<file path="src/rtl/driver_pwm_pkg.sv">
// Shared codes for the PWM motor driver: direction commands, channel states
// and a small duty helper.
package driver_pwm_pkg;

    localparam int unsigned DUTY_W = 12;

    typedef logic [1:0] dir_t;

    localparam dir_t DIR_COAST = 2'b00;
    localparam dir_t DIR_FWD   = 2'b01;
    localparam dir_t DIR_REV   = 2'b10;
    localparam dir_t DIR_BRAKE = 2'b11;

    localparam logic [1:0] ST_COAST = 2'd0;
    localparam logic [1:0] ST_RUN   = 2'd1;
    localparam logic [1:0] ST_DEAD  = 2'd2;
    localparam logic [1:0] ST_BRAKE = 2'd3;

    function automatic logic [DUTY_W-1:0] min_duty(input logic [DUTY_W-1:0] a,
                                                   input logic [DUTY_W-1:0] b);
        return (a < b) ? a : b;
    endfunction

endpackage

</file>
<file path="src/rtl/canal_pwm.sv">
// One H-bridge channel: direction FSM, soft-start ramp, reversal dead time and
// registered PWM compare. All decisions are taken at PWM period boundaries.
module canal_pwm
    import driver_pwm_pkg::*;
#(
    parameter int unsigned PERIOADA  = 1000,
    parameter int unsigned RAMPA_PAS = 50,
    parameter int unsigned DEAD_PER  = 2
) (
    input  logic              clk,
    input  logic              rst,
    input  logic              boundary,
    input  logic [DUTY_W-1:0] cnt_next,
    input  logic [1:0]        dir,
    input  logic [DUTY_W-1:0] factor_dc,
    output logic              in1,
    output logic              in2,
    output logic              pwm
);

    localparam int unsigned       DW        = 8;
    localparam logic [DUTY_W-1:0] PER_MAX   = DUTY_W'(PERIOADA);
    localparam logic [DUTY_W-1:0] RAMP_MAX  = DUTY_W'(RAMPA_PAS);
    localparam logic [DW-1:0]     DEAD_INIT = DW'(DEAD_PER - 1);

    logic [1:0]        state_q, state_d;
    logic [1:0]        dir_q, dir_d;
    logic [DUTY_W-1:0] duty_q, duty_d;
    logic [DW-1:0]     dead_q, dead_d;
    logic [DUTY_W-1:0] tgt, start_duty;
    logic              eval_coast;
    logic              in1_d, in2_d, pwm_d;

    always_comb begin
        state_d    = state_q;
        dir_d      = dir_q;
        duty_d     = duty_q;
        dead_d     = dead_q;
        eval_coast = 1'b0;
        tgt        = min_duty(factor_dc, PER_MAX);
        start_duty = min_duty(tgt, RAMP_MAX);

        if (boundary) begin
            unique case (state_q)
                ST_COAST: eval_coast = 1'b1;
                ST_DEAD: begin
                    if (dead_q == '0) begin
                        eval_coast = 1'b1;
                    end else begin
                        dead_d = dead_q - 1'b1;
                    end
                end
                ST_BRAKE: begin
                    if (dir == DIR_COAST) begin
                        state_d = ST_COAST;
                        duty_d  = '0;
                    end else if (dir == DIR_FWD || dir == DIR_REV) begin
                        state_d = ST_RUN;
                        dir_d   = dir;
                        duty_d  = start_duty;
                    end
                end
                ST_RUN: begin
                    if (dir == dir_q) begin
                        // Increase is rate-limited, decrease takes effect at once.
                        if (tgt > duty_q) begin
                            duty_d = duty_q + min_duty(RAMP_MAX, tgt - duty_q);
                        end else begin
                            duty_d = tgt;
                        end
                    end else if (dir == DIR_COAST) begin
                        state_d = ST_COAST;
                        duty_d  = '0;
                    end else if (dir == DIR_BRAKE) begin
                        state_d = ST_BRAKE;
                        duty_d  = '0;
                    end else begin
                        state_d = ST_DEAD;
                        duty_d  = '0;
                        dead_d  = DEAD_INIT;
                    end
                end
            endcase

            if (eval_coast) begin
                if (dir == DIR_FWD || dir == DIR_REV) begin
                    state_d = ST_RUN;
                    dir_d   = dir;
                    duty_d  = start_duty;
                end else if (dir == DIR_BRAKE) begin
                    state_d = ST_BRAKE;
                    duty_d  = '0;
                end else begin
                    state_d = ST_COAST;
                    duty_d  = '0;
                end
            end
        end

        // Outputs are precomputed against the counter value of the next clk.
        in1_d = ((state_d == ST_RUN) && (dir_d == DIR_FWD)) || (state_d == ST_BRAKE);
        in2_d = ((state_d == ST_RUN) && (dir_d == DIR_REV)) || (state_d == ST_BRAKE);
        pwm_d = ((state_d == ST_RUN) && (cnt_next < duty_d)) || (state_d == ST_BRAKE);
    end

    always_ff @(posedge clk or posedge rst) begin
        if (rst) begin
            state_q <= ST_COAST;
            dir_q   <= DIR_COAST;
            duty_q  <= '0;
            dead_q  <= '0;
            in1     <= 1'b0;
            in2     <= 1'b0;
            pwm     <= 1'b0;
        end else begin
            state_q <= state_d;
            dir_q   <= dir_d;
            duty_q  <= duty_d;
            dead_q  <= dead_d;
            in1     <= in1_d;
            in2     <= in2_d;
            pwm     <= pwm_d;
        end
    end

endmodule

</file>
<file path="src/rtl/driver_pwm_motor.sv">
// Dual-channel H-bridge PWM driver: input registers, shared prescaler and period
// counter, period-start pulse, and two independent channel instances.
module driver_pwm_motor
    import driver_pwm_pkg::*;
#(
    parameter int unsigned PRESCALER = 50,
    parameter int unsigned PERIOADA  = 1000,
    parameter int unsigned RAMPA_PAS = 50,
    parameter int unsigned DEAD_PER  = 2
) (
    input  logic        clk,
    input  logic        rst,
    input  logic [1:0]  directie_driverA,
    input  logic [1:0]  directie_driverB,
    input  logic [11:0] factor_dc_driverA,
    input  logic [11:0] factor_dc_driverB,
    output logic        in1_A,
    output logic        in2_A,
    output logic        in1_B,
    output logic        in2_B,
    output logic        pwm_A,
    output logic        pwm_B,
    output logic        inceput_perioada
);

    localparam int unsigned       PW        = (PRESCALER > 1) ? $clog2(PRESCALER) : 1;
    localparam logic [PW-1:0]     PRESC_MAX = PW'(PRESCALER - 1);
    localparam logic [DUTY_W-1:0] CNT_MAX   = DUTY_W'(PERIOADA - 1);

    logic [1:0]        dir_a_q, dir_b_q;
    logic [DUTY_W-1:0] dc_a_q, dc_b_q;
    logic [PW-1:0]     presc_q;
    logic [DUTY_W-1:0] cnt_q, cnt_next;
    logic              inceput_q;
    logic              tick, boundary;

    always_comb begin
        tick     = (presc_q == PRESC_MAX);
        boundary = tick && (cnt_q == CNT_MAX);
        cnt_next = cnt_q;
        if (tick) begin
            cnt_next = (cnt_q == CNT_MAX) ? '0 : cnt_q + 1'b1;
        end
    end

    // Upstream logic is combinational, so commands are sampled once here.
    always_ff @(posedge clk or posedge rst) begin
        if (rst) begin
            dir_a_q   <= DIR_COAST;
            dir_b_q   <= DIR_COAST;
            dc_a_q    <= '0;
            dc_b_q    <= '0;
            presc_q   <= '0;
            cnt_q     <= '0;
            inceput_q <= 1'b0;
        end else begin
            dir_a_q   <= directie_driverA;
            dir_b_q   <= directie_driverB;
            dc_a_q    <= factor_dc_driverA;
            dc_b_q    <= factor_dc_driverB;
            presc_q   <= tick ? '0 : presc_q + 1'b1;
            cnt_q     <= cnt_next;
            inceput_q <= boundary;
        end
    end

    assign inceput_perioada = inceput_q;

    canal_pwm #(
        .PERIOADA  (PERIOADA),
        .RAMPA_PAS (RAMPA_PAS),
        .DEAD_PER  (DEAD_PER)
    ) u_canal_a (
        .clk       (clk),
        .rst       (rst),
        .boundary  (boundary),
        .cnt_next  (cnt_next),
        .dir       (dir_a_q),
        .factor_dc (dc_a_q),
        .in1       (in1_A),
        .in2       (in2_A),
        .pwm       (pwm_A)
    );

    canal_pwm #(
        .PERIOADA  (PERIOADA),
        .RAMPA_PAS (RAMPA_PAS),
        .DEAD_PER  (DEAD_PER)
    ) u_canal_b (
        .clk       (clk),
        .rst       (rst),
        .boundary  (boundary),
        .cnt_next  (cnt_next),
        .dir       (dir_b_q),
        .factor_dc (dc_b_q),
        .in1       (in1_B),
        .in2       (in2_B),
        .pwm       (pwm_B)
    );

endmodule

</file>
<file path="config.mk">
export PLATFORM = asap7
export DESIGN_NAME = driver_pwm_motor
export DESIGN_NICKNAME = d
export VERILOG_FILES = /design/src/rtl/driver_pwm_pkg.sv /design/src/rtl/canal_pwm.sv /design/src/rtl/driver_pwm_motor.sv
export SDC_FILE = /design/constraint.sdc
export NUM_CORES = 1
export LEC_CHECK = 0
export ABC_AREA = 1
export BUFFER_PORTS_ARGS = -buffer_cell BUFx3_ASAP7_75t_R
export CELL_PAD_IN_SITES_DETAIL_PLACEMENT = 1
export CELL_PAD_IN_SITES_GLOBAL_PLACEMENT = 2
export CORE_UTILIZATION = 38
export CORNER = TC
export DETAILED_ROUTE_END_ITERATION = 8
export PLACE_DENSITY = 0.84
export REMOVE_ABC_BUFFERS = 1
export SYNTH_ARGS = -nofsm -noshare
export SYNTH_HDL_FRONTEND = slang
export SYNTH_HIERARCHICAL = 1
export SYNTH_MINIMUM_KEEP_SIZE = 0
export SYNTH_SLANG_ARGS = --single-unit
</file>
<file path="constraint.sdc">
# times in ps, capacitances in fF
create_clock -name clk -period 650 [get_ports clk]
set_input_delay 130 -clock clk [delete_from_list [all_inputs] [get_ports clk]]
set_output_delay 130 -clock clk [all_outputs]
set_load 2 [all_outputs]
</file>
# Yosys cells after proc, flatten, opt, wreduce, memory -nomap -nowiden

Cells that the tools add are included.

Input bits: 30
Output and inout bits: 7
Flip-flop bits (word level): 101
Logic and storage cells: 169

Order comparisons: 10
Mux-type cells: 73
$add $sub $neg: 8
Reductions and logical operators: 25
Equal/unequal tests: 32

Operators by type and width:

| cell                                                          | number |
|---|---|
| two-way mux 12 bit                                            | 22 |
| two-way mux 8 bit                                             | 8 |
| two-way mux 2 bit                                             | 28 |
| one-hot mux 12 bit (2 select lines)                           | 2 |
| one-hot mux 8 bit (2 select lines)                            | 2 |
| adder 12 bit                                                  | 2 |
| == test 2 bit (second input constant)                         | 12 |
| greater-than comparator 12 bit                                | 2 |
| less-than comparator 12 x 10 -> 1 bit (second input constant) | 2 |
| less-than comparator 12 bit                                   | 2 |
| less-than comparator 12 x 6 -> 1 bit (second input constant)  | 2 |
| less-than comparator 6 x 12 -> 1 bit (first input constant)   | 2 |
| subtractor 12 bit                                             | 2 |
| == test 2 x 1 -> 1 bit (second input constant)                | 8 |
| logical NOT 8 bit                                             | 2 |
| inequality test 2 bit (second input constant)                 | 8 |
| subtractor 8 x 1 -> 8 bit (second input constant)             | 2 |
| adder 12 x 1 -> 12 bit (second input constant)                | 1 |
| == test 12 x 10 -> 1 bit (second input constant)              | 1 |
| AND reduction 6 bit                                           | 2 |
| logical NOT 2 bit                                             | 4 |
| logical OR 1 bit                                              | 8 |
| one-hot mux 2 bit (2 select lines)                            | 2 |
| logical AND 1 bit                                             | 7 |
| 7 further kinds                                               | 15 |

# Depth between registers and ports, before layout

Gate-level depths: netlist of the first run.

Depth after elaboration: 14
Gate-level depth with buffers: 33
Mapped depth without buffers: 32

# Modules after synthesis

The synthesis of the first run kept the hierarchy.

By module, submodules not included:

| module                | seq. area each (um2) | area an instance (um2) | times used | cells an instance |
|---|---|---|---|---|
| canal_pwm (u_canal_b) | 10.235               | 61.907                 | 1          | 563 |
| canal_pwm (u_canal_a) | 10.235               | 58.276                 | 1          | 529 |
| driver_pwm_motor      | 17.817               | 28.271                 | 1          | 159 |

# Worst setup path before layout of the first run

OpenSTA, ideal clock, no wires.

Path kind: register to register
Start: register dc_b_q[4]
End: register u_canal_b.pwm
Buffers on the path: 1
Period minus slack after synthesis: 709.3 ps
Path slack: -59.3 ps
Cell stages (with the launch flop): 32
Data required time: 627.9 ps
Data arrival time: 687.1 ps
Library setup time: 22.1 ps
Cells stage by stage: DFFASRHQNx1 > INVx1 > AND2x2 > AOI21x1 > BUFx12f > NAND2x2 > OAI21x1 > INVx1 > FAx1 > INVx1 > AO21x1 > NAND2x1 > INVx1 > AOI21x1 > AOI21x1 > NAND2x2 > NOR2x2 > NAND2x2 > NAND2x2 > NAND2x1 > NOR2x1 > NAND2x1 > OAI21x1 > NAND2x2 > NAND2x1 > AOI21x1 > OAI21x1 > AOI21x1 > XOR2x2 > NAND2x1 > OAI21x1 > NAND2x2

Word-level cells in the longest chain between the ends: 14
Elaborated cells between the ends (all ways): 20
Those cells by class: add/sub: 2; order compare: 5; mux: 11; reduce/logical: 2

Ends and longest elaborated chain:

| item                                  | line                   | RTL |
|---|---|---|
| from (decl)                           | driver_pwm_motor.sv:31 | `logic [DUTY_W-1:0] dc_a_q, dc_b_q;` |
| from (signal assigned)                | driver_pwm_motor.sv:60 | `dc_b_q <= factor_dc_driverB;` |
| less-than comparator 12 x 10 -> 1 bit | driver_pwm_pkg.sv:21   | `return (a < b) ? a : b;` |
| two-way mux 12 bit (*)                | driver_pwm_pkg.sv:21   |  |
| subtractor 12 bit                     | canal_pwm.sv:67        | `duty_d = duty_q + min_duty(RAMP_MAX, tgt - duty_q);` |
| less-than comparator 6 x 12 -> 1 bit  | driver_pwm_pkg.sv:21   |  |
| two-way mux 12 bit                    | driver_pwm_pkg.sv:21   |  |
| adder 12 bit                          | canal_pwm.sv:67        |  |
| two-way mux 12 bit                    | canal_pwm.sv:66        | `if (tgt > duty_q) begin` |
| two-way mux 12 bit                    | canal_pwm.sv:64        | `if (dir == dir_q) begin` |
| one-hot mux 12 bit (2 select lines)   | canal_pwm.sv:44        | `unique case (state_q)` |
| two-way mux 12 bit (*)                | canal_pwm.sv:85        | `if (eval_coast) begin` |
| two-way mux 12 bit (*)                | canal_pwm.sv:43        | `if (boundary) begin` |
| less-than comparator 12 bit (*)       | canal_pwm.sv:103       | `pwm_d = ((state_d == ST_RUN) && (cnt_next < duty_d)) \|\| (state_d == ST_BRAKE);` |
| logical AND 1 bit (*)                 | canal_pwm.sv:103       |  |
| logical OR 1 bit (*)                  | canal_pwm.sv:103       |  |
| named net u_canal_b.pwm_d             | canal_pwm.sv:32        | `logic in1_d, in2_d, pwm_d;` |
| to (signal assigned)                  | canal_pwm.sv:122       | `pwm <= pwm_d;` |
| to (decl)                             | canal_pwm.sv:18        | `output logic pwm` |

Mark *: on every way through the listed nets, which the timed path passes. The rest lies on a longest branch.
A chain may end at the register's enable or synchronous reset.

# Final worst setup path of the first run

Start: register dc_b_q[9]
End: register u_canal_b.pwm

The elaborated chain is that of the path after synthesis.

==> results of run 1 <==
per-layer routing:
| metal | part of all wire (%) | vias up | track usage (%) | routed length [um] |
|---|---|---|---|---|
| M6 | 0 | 0 | 0 | 0 |
| M2 | 38 | 6254 | 18.7 | 1300 |
| M1 | - | 4505 | - | - |
| M4 | 3.2 | 47 | 1.17 | 109 |
| M7 | 0 | - | 0 | 0 |
| M3 | 57 | 229 | 21.0 | 1960 |
| M5 | 1.8 | 0 | 1.82 | 61 |
through the flow:
step / worst slack (ps) / setup TNS (ps) / hold slack (ps) / std cells / power (uW)
global route: -62.8 / -154 / 43.2 / 1733 / 305
floorplan: -106 / -372 / 57.1 / 1323 / 163
detailed placement: -45.3 / -77.9 / 59.4 / 1701 / 187
global placement: -34.6 / -58.0 / 58.9 / 1701 / 187
finish: -33.7 / -58.9 / 51.6 / 1733 / 293
CTS: -31.9 / -63.4 / 48.2 / 1724 / 295
sequential cells by signal, indices dropped and copies added (netlist names), 6 cells and up:
signal / count
u_canal_a/duty_q: 12
dc_b_q: 12
u_canal_b/dead_q: 8
u_canal_a/dead_q: 8
u_canal_b/duty_q: 12
cnt_q: 12
dc_a_q: 12
presc_q: 6
where the power goes:
group / leakage [uW] / internal, uW / switching [uW]
logic: 0.160 / 30.1 / 39.1
clock network: 0.00212 / 41.4 / 66.5
registers: 0.0155 / 115 / 0.785
final timing paths:
path,cells after the start,to,slack (ps)
max,31,u_canal_b/pwm$_DFF_PP0_,-34
min,1,dc_b_q[0]$_DFF_PP0_,52
max reg2reg,31,u_canal_b/pwm$_DFF_PP0_,-34
min reg2reg,0,presc_q[0]$_DFF_PP0_,61
max in group asynchronous,2,u_canal_b/duty_q[4]$_DFF_PP0_,486
min in group asynchronous,3,u_canal_a/pwm$_DFF_PP0_,85
synth_stat cells:
| master | n |
|---|---|
| INVx1 | 247 |
| NOR2x1 | 131 |
| NAND2x1 | 128 |
| OAI21x1 | 124 |
| DFFASRHQNx1 | 101 |
| AOI21x1 | 93 |
| XOR2x2 | 64 |
| AO21x1 | 57 |
| AND2x2 | 51 |
| AND3x1 | 29 |
| NAND2x2 | 28 |
| NAND3x1 | 24 |
| BUFx2 | 23 |
| OA21x2 | 22 |
| OR3x1 | 21 |
| NOR2x2 | 19 |
| AO32x1 | 15 |
| NOR3x1 | 8 |
| INVx2 | 6 |
| OA211x2 | 6 |
| NAND3x2 | 5 |
| OR2x2 | 5 |
| AND2x4 | 4 |
| MAJx2 | 4 |
| XOR2x1 | 4 |
| AND4x1 | 3 |
| TIEHIx1 | 3 |
| XNOR2x2 | 3 |
| AO221x1 | 2 |
| AO22x1 | 2 |
| AOI221x1 | 2 |
| BUFx12f | 2 |
| FAx1 | 2 |
| NOR3x2 | 2 |
| OR4x1 | 2 |
| AND3x4 | 1 |
| AND5x1 | 1 |
| AO31x2 | 1 |
| AOI211x1 | 1 |
| AOI22x1 | 1 |
| BUFx3 | 1 |
| INVx3 | 1 |
| INVx6 | 1 |
| OA22x2 | 1 |
cell families after synthesis:
logic type / after synthesis / synth area share, %
AOI/OAI and AO/OA: 327 / 24.7
xor gates and xnor gates: 71 / 7.71
buffers and inverters: 281 / 9.18
other: 3 / 0.0884
DFF: 101 / 25.8
and+or+nand+nor: 462 / 31.9
adders and majority gates: 6 / 0.629
cell type report:
| class | instances | area (um2) |
|---|---|---|
| clock buffers | 12 | 1.37 |
| well taps | 144 | 4.20 |
| inverters | 255 | 11.4 |
| flip-flops and latches | 101 | 38.3 |
| repair buffers | 250 | 22.7 |
| clock inverters | 4 | 0.365 |
| fillers | 2741 | 204 |
| multi-input cells | 866 | 96.8 |
| tie cells | 101 | 4.42 |
repair_timing:
action                     CTS  global route
pin swaps                    8            14
gates resized for setup     10             4
setup buffers                7             9
setup endpoints to repair    2             7
==> summary.txt, run 1 <==
Die
  • Die area: 474 um2
  • Chip height: 21.8 um
  • Core ar.: ~380 um2
  • DIE WIDTH: 21.8 um
  • Std cell rows: 72
  • Starting density of the core: between 30% and 40%
  • I/O pin cnt: 37

Placed design
  • I/O Buffers: 36
  • Area after DPL: around 180 um2
  • DP HPWL: slightly below 3 mm
  • GP Congestion: roughly 0.57

Layout
  • Util after Layout: approximately 47%
  • Diode count: 0
  • Most frequent cells in the layout: INVx1, BUFx3, NOR2x1
  • Share of layout cells above drive strength 1: 31.3%
  • Most common cell after layout, fill and taps aside: INVx1
  • Design area: 180 um2
  • Area Growth Syn to Fin: 21.0%
  • Final #Nets: between 1500 and 2000

Critical path
  • Worst Setup Path Type: reg2reg
  • Required time of the critical path: 705 ps
  • Critical Path Start Type: flip-flop
  • Crit path launch: dc_b_q[9]$_DFF_PP0_
  • CP delay by family, top: simple AND/OR/NAND/NOR gates
  • Critical path peak fanout: 6
  • Critical path arrival: ~740 ps
  • WP buf/inv: 4
  • CP most frequent cell: AOI21x1
  • CP endpoint kind: flip-flop
  • Crit-path slowest cell: DFFASRHQNx1
  • RR Startpoint: dc_b_q[9]$_DFF_PP0_
  • CP max stage delay: a little over 60 ps

GRT
  • First-pass GRT wire length: between 5 and 6 mm
  • Vias in the first global route: between 10000 and 15000
  • GRT overflow: 0
  • Largest net degree at the start of global routing: 48
  • GRT Total Usage: 8.94%

Clock network
  • CTS tree: done
  • Root Driver: BUFx4
  • CTS max path bufs: 2
  • CTS Buf Count: 9
  • Clock Latency Late Sink: a little over 70 ps
  • Hold Buf Count CTS: 0
  • Clock Sinks: between 100 and 150
  • Clock H-tree levels: 3
  • Clk slew on worst S/H paths: 33 ps

Timing
  • Final worst slack: -33.7 ps
  • Slew Viols, Final: 0
  • Max Clk Rate: between 1 and 1.5 GHz
  • RSZ-0062 raised after global routing: yes
  • Final setup viols: 2
  • Worst rel slew slack: 20.0%
  • Period utilisation layout: 105%
  • Tightest Pin Transition: between 200 and 300 ps
  • Minimum clock period: approximately 680 ps
  • Final Hold Vio Count: 0
  • Fin Clk Skew: 6.81 ps

Yosys
  • Area leader, netlist: DFFASRHQNx1
  • Syn avg cell area: ~0.12 um2
  • Yosys reg bits: 101
  • Cell variety after synth: 44
  • Part of the Yosys area used for sequential elements: 25.8%
  • Post-synthesis cell count: roughly 1300
  • Post-synth top area share: about a quarter
  • Synth top area cells: DFFASRHQNx1, OAI21x1, NOR2x1
  • Syn Std Cell Area: ~150 um2
  • Syn. warnings: 34

Power and ir drop
  • Cell Pwr Density: about 1600 nW/um2
  • Worst ir drop on vdd: ~0.00077 V
  • Pleak: 0.178 uW

Job
  • Max-cap violation count: 0

Detailed routing
  • First DRT Iteration DRCs: roughly 150
  • Routed WL per cell: between 1.5 and 2 um
  • Total number of vias: approximately 11000
  • Final WL: ~3.4 mm
  • 1st-pass router iterations: 3
  • Drt via density: 6.37
  • ANT nets after route: 0
  • DRC viols: 0

Worst hold path
  • Worst hold start: factor_dc_driverB[0]
  • Hold Path Class: in2reg

Outcome
  • Status: complete, but fails checks
  • Failing checks: negative setup slack
Note: power is estimated with default switching activity, not from simulation.
==> run 2, diff against run 1 <==
--- a/config.mk
+++ b/config.mk
@@ -11,8 +11,10 @@
 export CELL_PAD_IN_SITES_GLOBAL_PLACEMENT = 2
 export CORE_UTILIZATION = 38
 export CORNER = TC
+export CTS_BUF_LIST = BUFx8_ASAP7_75t_R
 export DETAILED_ROUTE_END_ITERATION = 8
 export PLACE_DENSITY = 0.84
+export RECOVER_POWER = 100
 export REMOVE_ABC_BUFFERS = 1
 export SYNTH_ARGS = -nofsm -noshare
 export SYNTH_HDL_FRONTEND = slang
==> run 2 against run 1 <==
The flow finishes with violations (max-capacitance violations, max-slew violations, negative setup slack). Cell count rose by 0.17%. Routed wire length increased by 0.38%. Clock power is 16% higher. Core utilization is essentially flat. Critical path depth fell by 1. Sequential power hardly changed. Maximum frequency is 0.14% higher. Sequential cell count is the same.
==> summary.txt, run 2 (same netlist as run 1, synthesis figures left out) <==
Timing
  • Max Clk Rate: 1.46 GHz (+0.14%)
  • Final setup viols: 2 (unchanged)
  • RSZ-0062 raised after global routing: yes
  • Slew Viols, Final: 48 (+48)
  • Minimum clock period: 683 ps (-0.965 ps)
  • Period utilisation layout: 105% (-0.15 points)
  • Fin Clk Skew: 4.93 ps (-1.88 ps)
  • Final worst slack: -32.8 ps (+0.965 ps)
  • Final Hold Vio Count: 0 (unchanged)
  • Hold WS: 57.8 ps (+6.18 ps)
  • Tightest Pin Transition: 462 ps (+207 ps)
  • Worst rel slew slack: -44.5% (-65 points)

Critical path
  • Crit-path slowest cell: DFFASRHQNx1
  • Required time of the critical path: 692 ps (-13 ps)
  • CP endpoint kind: flip-flop
  • Worst Setup Path Type: reg2reg
  • CP max stage delay: 58 ps (-3 ps)
  • Critical path arrival: 725 ps (-14 ps)
  • Reg2reg path depth: 30 (-3.2%)
  • Critical Path Start Type: flip-flop
  • Critical path peak fanout: 6 (unchanged)

Die
  • Starting density of the core: 38.7% (unchanged)
  • Die area: 474 um2 (unchanged)
  • DIE WIDTH: 21.8 um (unchanged)
  • I/O pin cnt: 37 (unchanged)
  • Core ar.: 383 um2 (unchanged)
  • Chip height: 21.8 um (unchanged)
  • Std cell rows: 72 (unchanged)

Power and ir drop
  • Pwr Total: 310 uW (+5.7%)
  • Cell Pwr Density: 1730 nW/um2 (+5.8%)
  • Pleak: 0.177 uW (-0.45%)
  • Worst ir drop on vdd: 0.000974 V (+27%)

Detailed routing
  • First DRT Iteration DRCs: 148 (-2.6%)
  • ANT nets after route: 0 (unchanged)
  • DRC viols: 0 (unchanged)
  • Routed WL per cell: 1.99 um (+0.21%)
  • Drt via density: 6.42 (+0.88%)
  • 1st-pass router iterations: 3 (unchanged)
  • Final WL: 3.45 mm (+0.38%)
  • Total number of vias: 11200 (+1.1%)

Layout
  • Most frequent cells in the layout: INVx1, BUFx3, NOR2x1
  • Design area: 179 um2 (about the same)
  • Diode count: 0 (unchanged)
  • Most common cell after layout, fill and taps aside: INVx1
  • Share of layout cells above drive strength 1: 31.0% (-0.25 points)
  • # fillers: 2739 (-0.073%)
  • Final #Nets: 1619 (+0.19%)
  • Area Growth Syn to Fin: 20.9% (about the same)

GRT
  • Largest net degree at the start of global routing: 48 (unchanged)
  • GRT Total Usage: 8.95% (+0.013 points)
  • First-pass GRT wire length: 5.48 mm (+0.15%)
  • Vias in the first global route: 11100 (+0.15%)
  • GRT overflow: 0 (unchanged)

Clock network
  • Root Driver: BUFx8
  • CTS max path bufs: 2 (unchanged)
  • Clock Sinks: 101 (unchanged)
  • Clock Latency Late Sink: 60 ps (-13 ps)
  • Clock H-tree levels: 3 (unchanged)
  • CTS Buf Count: 9 (unchanged)
  • Clk slew on worst S/H paths: 19 ps (-14 ps)
  • CTS tree: done

Worst hold path
  • Worst hold stages: 0 (-1)
  • Hold Path Class: reg2reg

Outcome
  • Status: complete, but fails checks
  • Failing checks: max-capacitance violations, max-slew violations, negative setup slack

Placed design
  • Area after DPL: 176 um2 (unchanged)
  • I/O Buffers: 36 (unchanged)
  • DP HPWL: 2.90 mm (unchanged)
  • GP Congestion: 0.570 (unchanged)

Job
  • Max-cap violation count: 1 (+1)
## run 2: layout make-up
type | instances | area, um2 | area share (%)
multi-input cells | 866 | 96.5 | 53.8
well taps | 144 | 4.20 | 2.34
clock inverters | 6 | 0.467 | 0.260
clock buffers | 10 | 1.75 | 0.975
flip-flops and latches | 101 | 38.3 | 21.3
repair buffers | 253 | 22.4 | 12.5
inverters | 255 | 11.4 | 6.35
tie cells | 101 | 4.42 | 2.46
## run 2: power breakdown
| part | total [uW] | switching, uW | internal [uW] |
|---|---|---|---|
| registers | 116 | 0.788 | 116 |
| clock network | 125 | 68.4 | 56.2 |
| logic | 68.5 | 39.2 | 29.2 |
| total | 310 | 108 | 201 |
## run 2: timing repair
action | in CTS | in global routing
pin swaps | 8 | 30
hold buffers | 0 | 0
setup buffers | 7 | 13
gates resized for setup | 10 | 5
setup endpoints to repair | 2 | 6
gates cloned | 0 | 0
## run 2: stage by stage
step | setup TNS, ps | worst slack, ps | utilization [%] | instances
final | -60.5 | -32.8 | 46.8 | 1736
after global routing | -158 | -61.8 | 46.8 | 1736
after CTS | -60.0 | -30.9 | 46.7 | 1724
after detailed placement | -77.9 | -45.3 | 45.9 | 1701
after global placement | -58.0 | -34.6 | 45.9 | 1701
after floorplan | -372 | -106 | - | 1323
## run 2: layer usage
metal	global-route usage, %	wire length, um	part of all wire, %
M4	1.12	130	3.8
M5	1.92	64	1.9
M7	0	0	0
M6	0	0	0
M2	18.8	1290	37
M3	21.0	1960	57
## run 2: final timing paths
check                                           from                      end  slack (ps)
worst max-delay path             dc_b_q[9]$_DFF_PP0_  u_canal_b/pwm$_DFF_PP0_         -33
worst min-delay path            presc_q[0]$_DFF_PP0_     presc_q[0]$_DFF_PP0_          58
worst max register to register   dc_b_q[9]$_DFF_PP0_  u_canal_b/pwm$_DFF_PP0_         -33
worst min register to register  presc_q[0]$_DFF_PP0_     presc_q[0]$_DFF_PP0_          58
max in group asynchronous                        rst      dc_b_q[7]$_DFF_PP0_         382
min in group asynchronous                        rst  u_canal_a/pwm$_DFF_PP0_         114
## run 2: worst max-delay path: cells and delay by family, from the launching register on
family	cells	cell delay [ps]
AOI/OAI and AO/OA	9	186
xor gates and xnor gates	3	99
buffers and inverters	3	71
DFF	1	58
and+or+nand+nor	15	247
==> run 3, diff against run 2 <==
--- a/config.mk
+++ b/config.mk
@@ -7,15 +7,14 @@
 export LEC_CHECK = 0
 export ABC_AREA = 1
 export BUFFER_PORTS_ARGS = -buffer_cell BUFx3_ASAP7_75t_R
-export CELL_PAD_IN_SITES_DETAIL_PLACEMENT = 1
-export CELL_PAD_IN_SITES_GLOBAL_PLACEMENT = 2
-export CORE_UTILIZATION = 38
+export CELL_PAD_IN_SITES_DETAIL_PLACEMENT = 0
+export CELL_PAD_IN_SITES_GLOBAL_PLACEMENT = 1
+export CORE_UTILIZATION = 45
 export CORNER = TC
 export CTS_BUF_LIST = BUFx8_ASAP7_75t_R
 export DETAILED_ROUTE_END_ITERATION = 8
-export PLACE_DENSITY = 0.84
+export PLACE_DENSITY = 0.8
 export RECOVER_POWER = 100
-export REMOVE_ABC_BUFFERS = 1
 export SYNTH_ARGS = -nofsm -noshare
 export SYNTH_HDL_FRONTEND = slang
 export SYNTH_HIERARCHICAL = 1
==> constraint.sdc (replaced) <==
# times in ps, capacitances in fF
create_clock -name clk -period 710 [get_ports clk]
set_input_delay 142 -clock clk [delete_from_list [all_inputs] [get_ports clk]]
set_output_delay 142 -clock clk [all_outputs]
set_load 2 [all_outputs]
==> run 3 against run 2 <==
The run ends with max-slew violations unresolved. Maximum frequency fell by 1.4%. Critical path type unchanged. Die area fell by 14%. Clock skew fell by 0.28 ps.
==> summary.txt, run 3 (same netlist as run 1, synthesis figures left out) <==
Layout
  • Util after Layout: 51.1% (+4.3 points)
  • Finished Layout Cells: 1563 (-10%)
  • Diode count: 0 (unchanged)
  • Area Growth Syn to Fin: 10.9%
  • Share of layout cells above drive strength 1: 23.3% (-7.7 points)
  • Most common cell after layout, fill and taps aside: INVx1
  • Final #Nets: 1458 (-9.9%)
  • # fillers: 1796 (-34%)
  • Most frequent cells in the layout: INVx1, NOR2x1, NAND2x1

GRT
  • GRT overflow: 0 (unchanged)
  • First-pass GRT wire length: 4.69 mm (-14%)
  • GRT Total Usage: 8.89% (-0.060 points)
  • Largest net degree at the start of global routing: 48 (unchanged)
  • Vias in the first global route: 9600 (-13%)

Placed design
  • I/O Buffers: 36 (unchanged)
  • GP Congestion: 0.572 (+0.39%)
  • DP Worst Slack: -8.02 ps (+37.2 ps)
  • Dpl cells: 1530 (-10%)
  • DP HPWL: 2.47 mm (-15%)

Timing
  • Minimum clock period: 692 ps (+9.38 ps)
  • Max Clk Rate: 1.44 GHz (-1.4%)
  • Final Hold Vio Count: 0 (unchanged)
  • Final setup viols: 0 (-2)
  • RSZ-0062 raised after global routing: yes
  • Slew Viols, Final: 48 (unchanged)
  • Fin Clk Skew: 4.65 ps (-0.280 ps)
  • Period utilisation layout: 97.5% (-7.6 points)
  • Final worst slack: 17.9 ps (+50.6 ps)
  • Tightest Pin Transition: 413 ps (-49.5 ps)
  • Worst rel slew slack: -29.1% (+15 points)
  • Hold WS: 58.5 ps (+0.669 ps)

Critical path
  • Crit-path slowest cell: DFFASRHQNx1
  • Critical Path Start Type: flip-flop
  • R2R setup slack: 18 ps (+51 ps)
  • R2R Path End: u_canal_b/pwm$_DFF_PP0_
  • Worst Setup Path Type: reg2reg
  • RR Startpoint: dc_b_q[7]$_DFF_PP0_
  • Critical path arrival: 732 ps (+7 ps)
  • Reg2reg path depth: 30 (unchanged)
  • Required time of the critical path: 750 ps (+58 ps)
  • CP endpoint kind: flip-flop
  • Critical path peak fanout: 6 (unchanged)
  • CP max stage delay: 57 ps (about the same)

Detailed routing
  • 1st-pass router iterations: 4 (+1)
  • Routed WL per cell: 1.87 um (-6.1%)
  • Final WL: 2.92 mm (-15%)
  • WL M3: 1.67 mm (-15%)
  • ANT nets after route: 0 (unchanged)
  • DRC viols: 0 (unchanged)
  • M4 wire length: 118 um (-9.2%)
  • Total number of vias: 10200 (-8.2%)
  • M2 wire length: 1.08 mm (-16%)
  • Drt via density: 6.55 (+2.0%)
  • First DRT Iteration DRCs: 174 (+18%)

Outcome
  • Status: complete, but fails checks
  • Failing checks: max-slew violations

Power and ir drop
  • Gate power share: 18.5% (-3.6 points)
  • Flop pwr share: 39.1% (+1.5 points)
  • Power share of the clock group: 42.3% (+2.1 points)
  • Pleak: 0.148 uW (-17%)
  • Pint: 173 uW (-14%)
  • Switching share of total power: 36.5% (+1.5 points)
  • NetSw: 99.3 uW (-8.3%)
  • Worst ir drop on vdd: 0.000892 V (-8.4%)
  • Cell Pwr Density: 1650 nW/um2 (-4.2%)

Clock network
  • Root Driver: BUFx8
  • Clock Sinks: 101 (unchanged)
  • Clock H-tree levels: 3 (unchanged)
  • CTS tree: done
  • Clock Latency Late Sink: 59 ps (about the same)
  • CTS max path bufs: 2 (unchanged)
  • Clk slew on worst S/H paths: 19 ps (about the same)
  • CTS Buf Count: 9 (unchanged)

Die
  • DIE WIDTH: 20.2 um (-7.4%)
  • Chip height: 20.2 um (-7.4%)
  • I/O pin cnt: 37 (unchanged)
  • Std cell rows: 66 (-8.3%)
  • Starting density of the core: 46.1% (+7.3 points)
  • Die area: 407 um2 (-14%)
  • Core ar.: 322 um2 (-16%)

Job
  • Max-cap violation count: 0 (-1)

Worst hold path
  • Worst hold start: presc_q[0]$_DFF_PP0_
  • Worst hold stages: 0 (unchanged)
  • Hold Path Class: reg2reg
  • Hold Crit Endpoint: presc_q[0]$_DFF_PP0_
[run 3: changes by cell type in the layout (fill, tap and decap cells not counted), moves of 2 or more]
cell / before / now
CKINVDCx5p33: 0 / 2
BUFx6f: 15 / 4
INVx1: 245 / 243
BUFx3: 199 / 49
INVx4: 3 / 0
INVx3: 1 / 3
[run 3: routing by layer]
metal  global-route usage, %  up-vias  share of wire (%)
M7                         0        -                  0
M6                         0        0                  0
M5                      1.48        0                1.6
M4                      1.41       44                4.0
M3                      20.8      298                 57
M2                      18.8     5708                 37
M1                         -     4188                  -
[run 3: how the worst max path moves through the flow]
stage                                    from                 endpoint  slack (ps)
after floorplan           dc_b_q[4]$_DFF_PP0_  u_canal_b/pwm$_DFF_PP0_         0.7
after global placement    dc_b_q[7]$_DFF_PP0_  u_canal_b/pwm$_DFF_PP0_           2
after detailed placement  dc_b_q[7]$_DFF_PP0_  u_canal_b/pwm$_DFF_PP0_          -8
after CTS                 dc_a_q[4]$_DFF_PP0_  u_canal_a/pwm$_DFF_PP0_           6
after global routing      dc_b_q[7]$_DFF_PP0_  u_canal_b/pwm$_DFF_PP0_          -9
final                     dc_b_q[7]$_DFF_PP0_  u_canal_b/pwm$_DFF_PP0_          18
[run 3: timing repair]
action | CTS | global route
setup buffers | 2 | 15
hold buffers | 0 | 0
setup endpoints to repair | 1 | 2
gates resized for setup | 0 | 15
pin swaps | 1 | 24
[run 3: area by class of cell]
cell class	count	area [um2]	area share, %
tap	132	3.85	2.34
tie	101	4.42	2.68
clock inverter	7	1.11	0.673
multi-input combinational	866	96.3	58.5
inverter	255	11.4	6.92
clock buffer	9	1.57	0.956
sequential	101	38.3	23.2
timing repair buffer	92	7.76	4.71
[run 3: through the flow]
stage	setup TNS [ps]	power, uW	instance area [um2]
2_1_floorplan	0	150	153
3_3_place_gp	0	159	161
3_5_place_dp	-8.02	159	161
4_1_cts	0	273	164
5_1_grt	-17.5	282	165
6_report	0	272	165
[run 3: power groups by stage]
stage | sequential, uW | clock [uW] | combinational, uW
final | 107 | 115 | 50.5
after CTS | 106 | 117 | 50.1
after detailed placement | 109 | 0 | 49.6
after global routing | 107 | 122 | 53.3
after floorplan | 109 | 0 | 40.7
after global placement | 109 | 0 | 49.4
[run 3: worst max-delay path: cells and delay by family, from the launching register on]
kind / cells / cell delay [ps]
simple gates: 16 / 285
compound gates: 8 / 166
xor+xnor: 3 / 101
buf+inv: 3 / 60
flops: 1 / 57
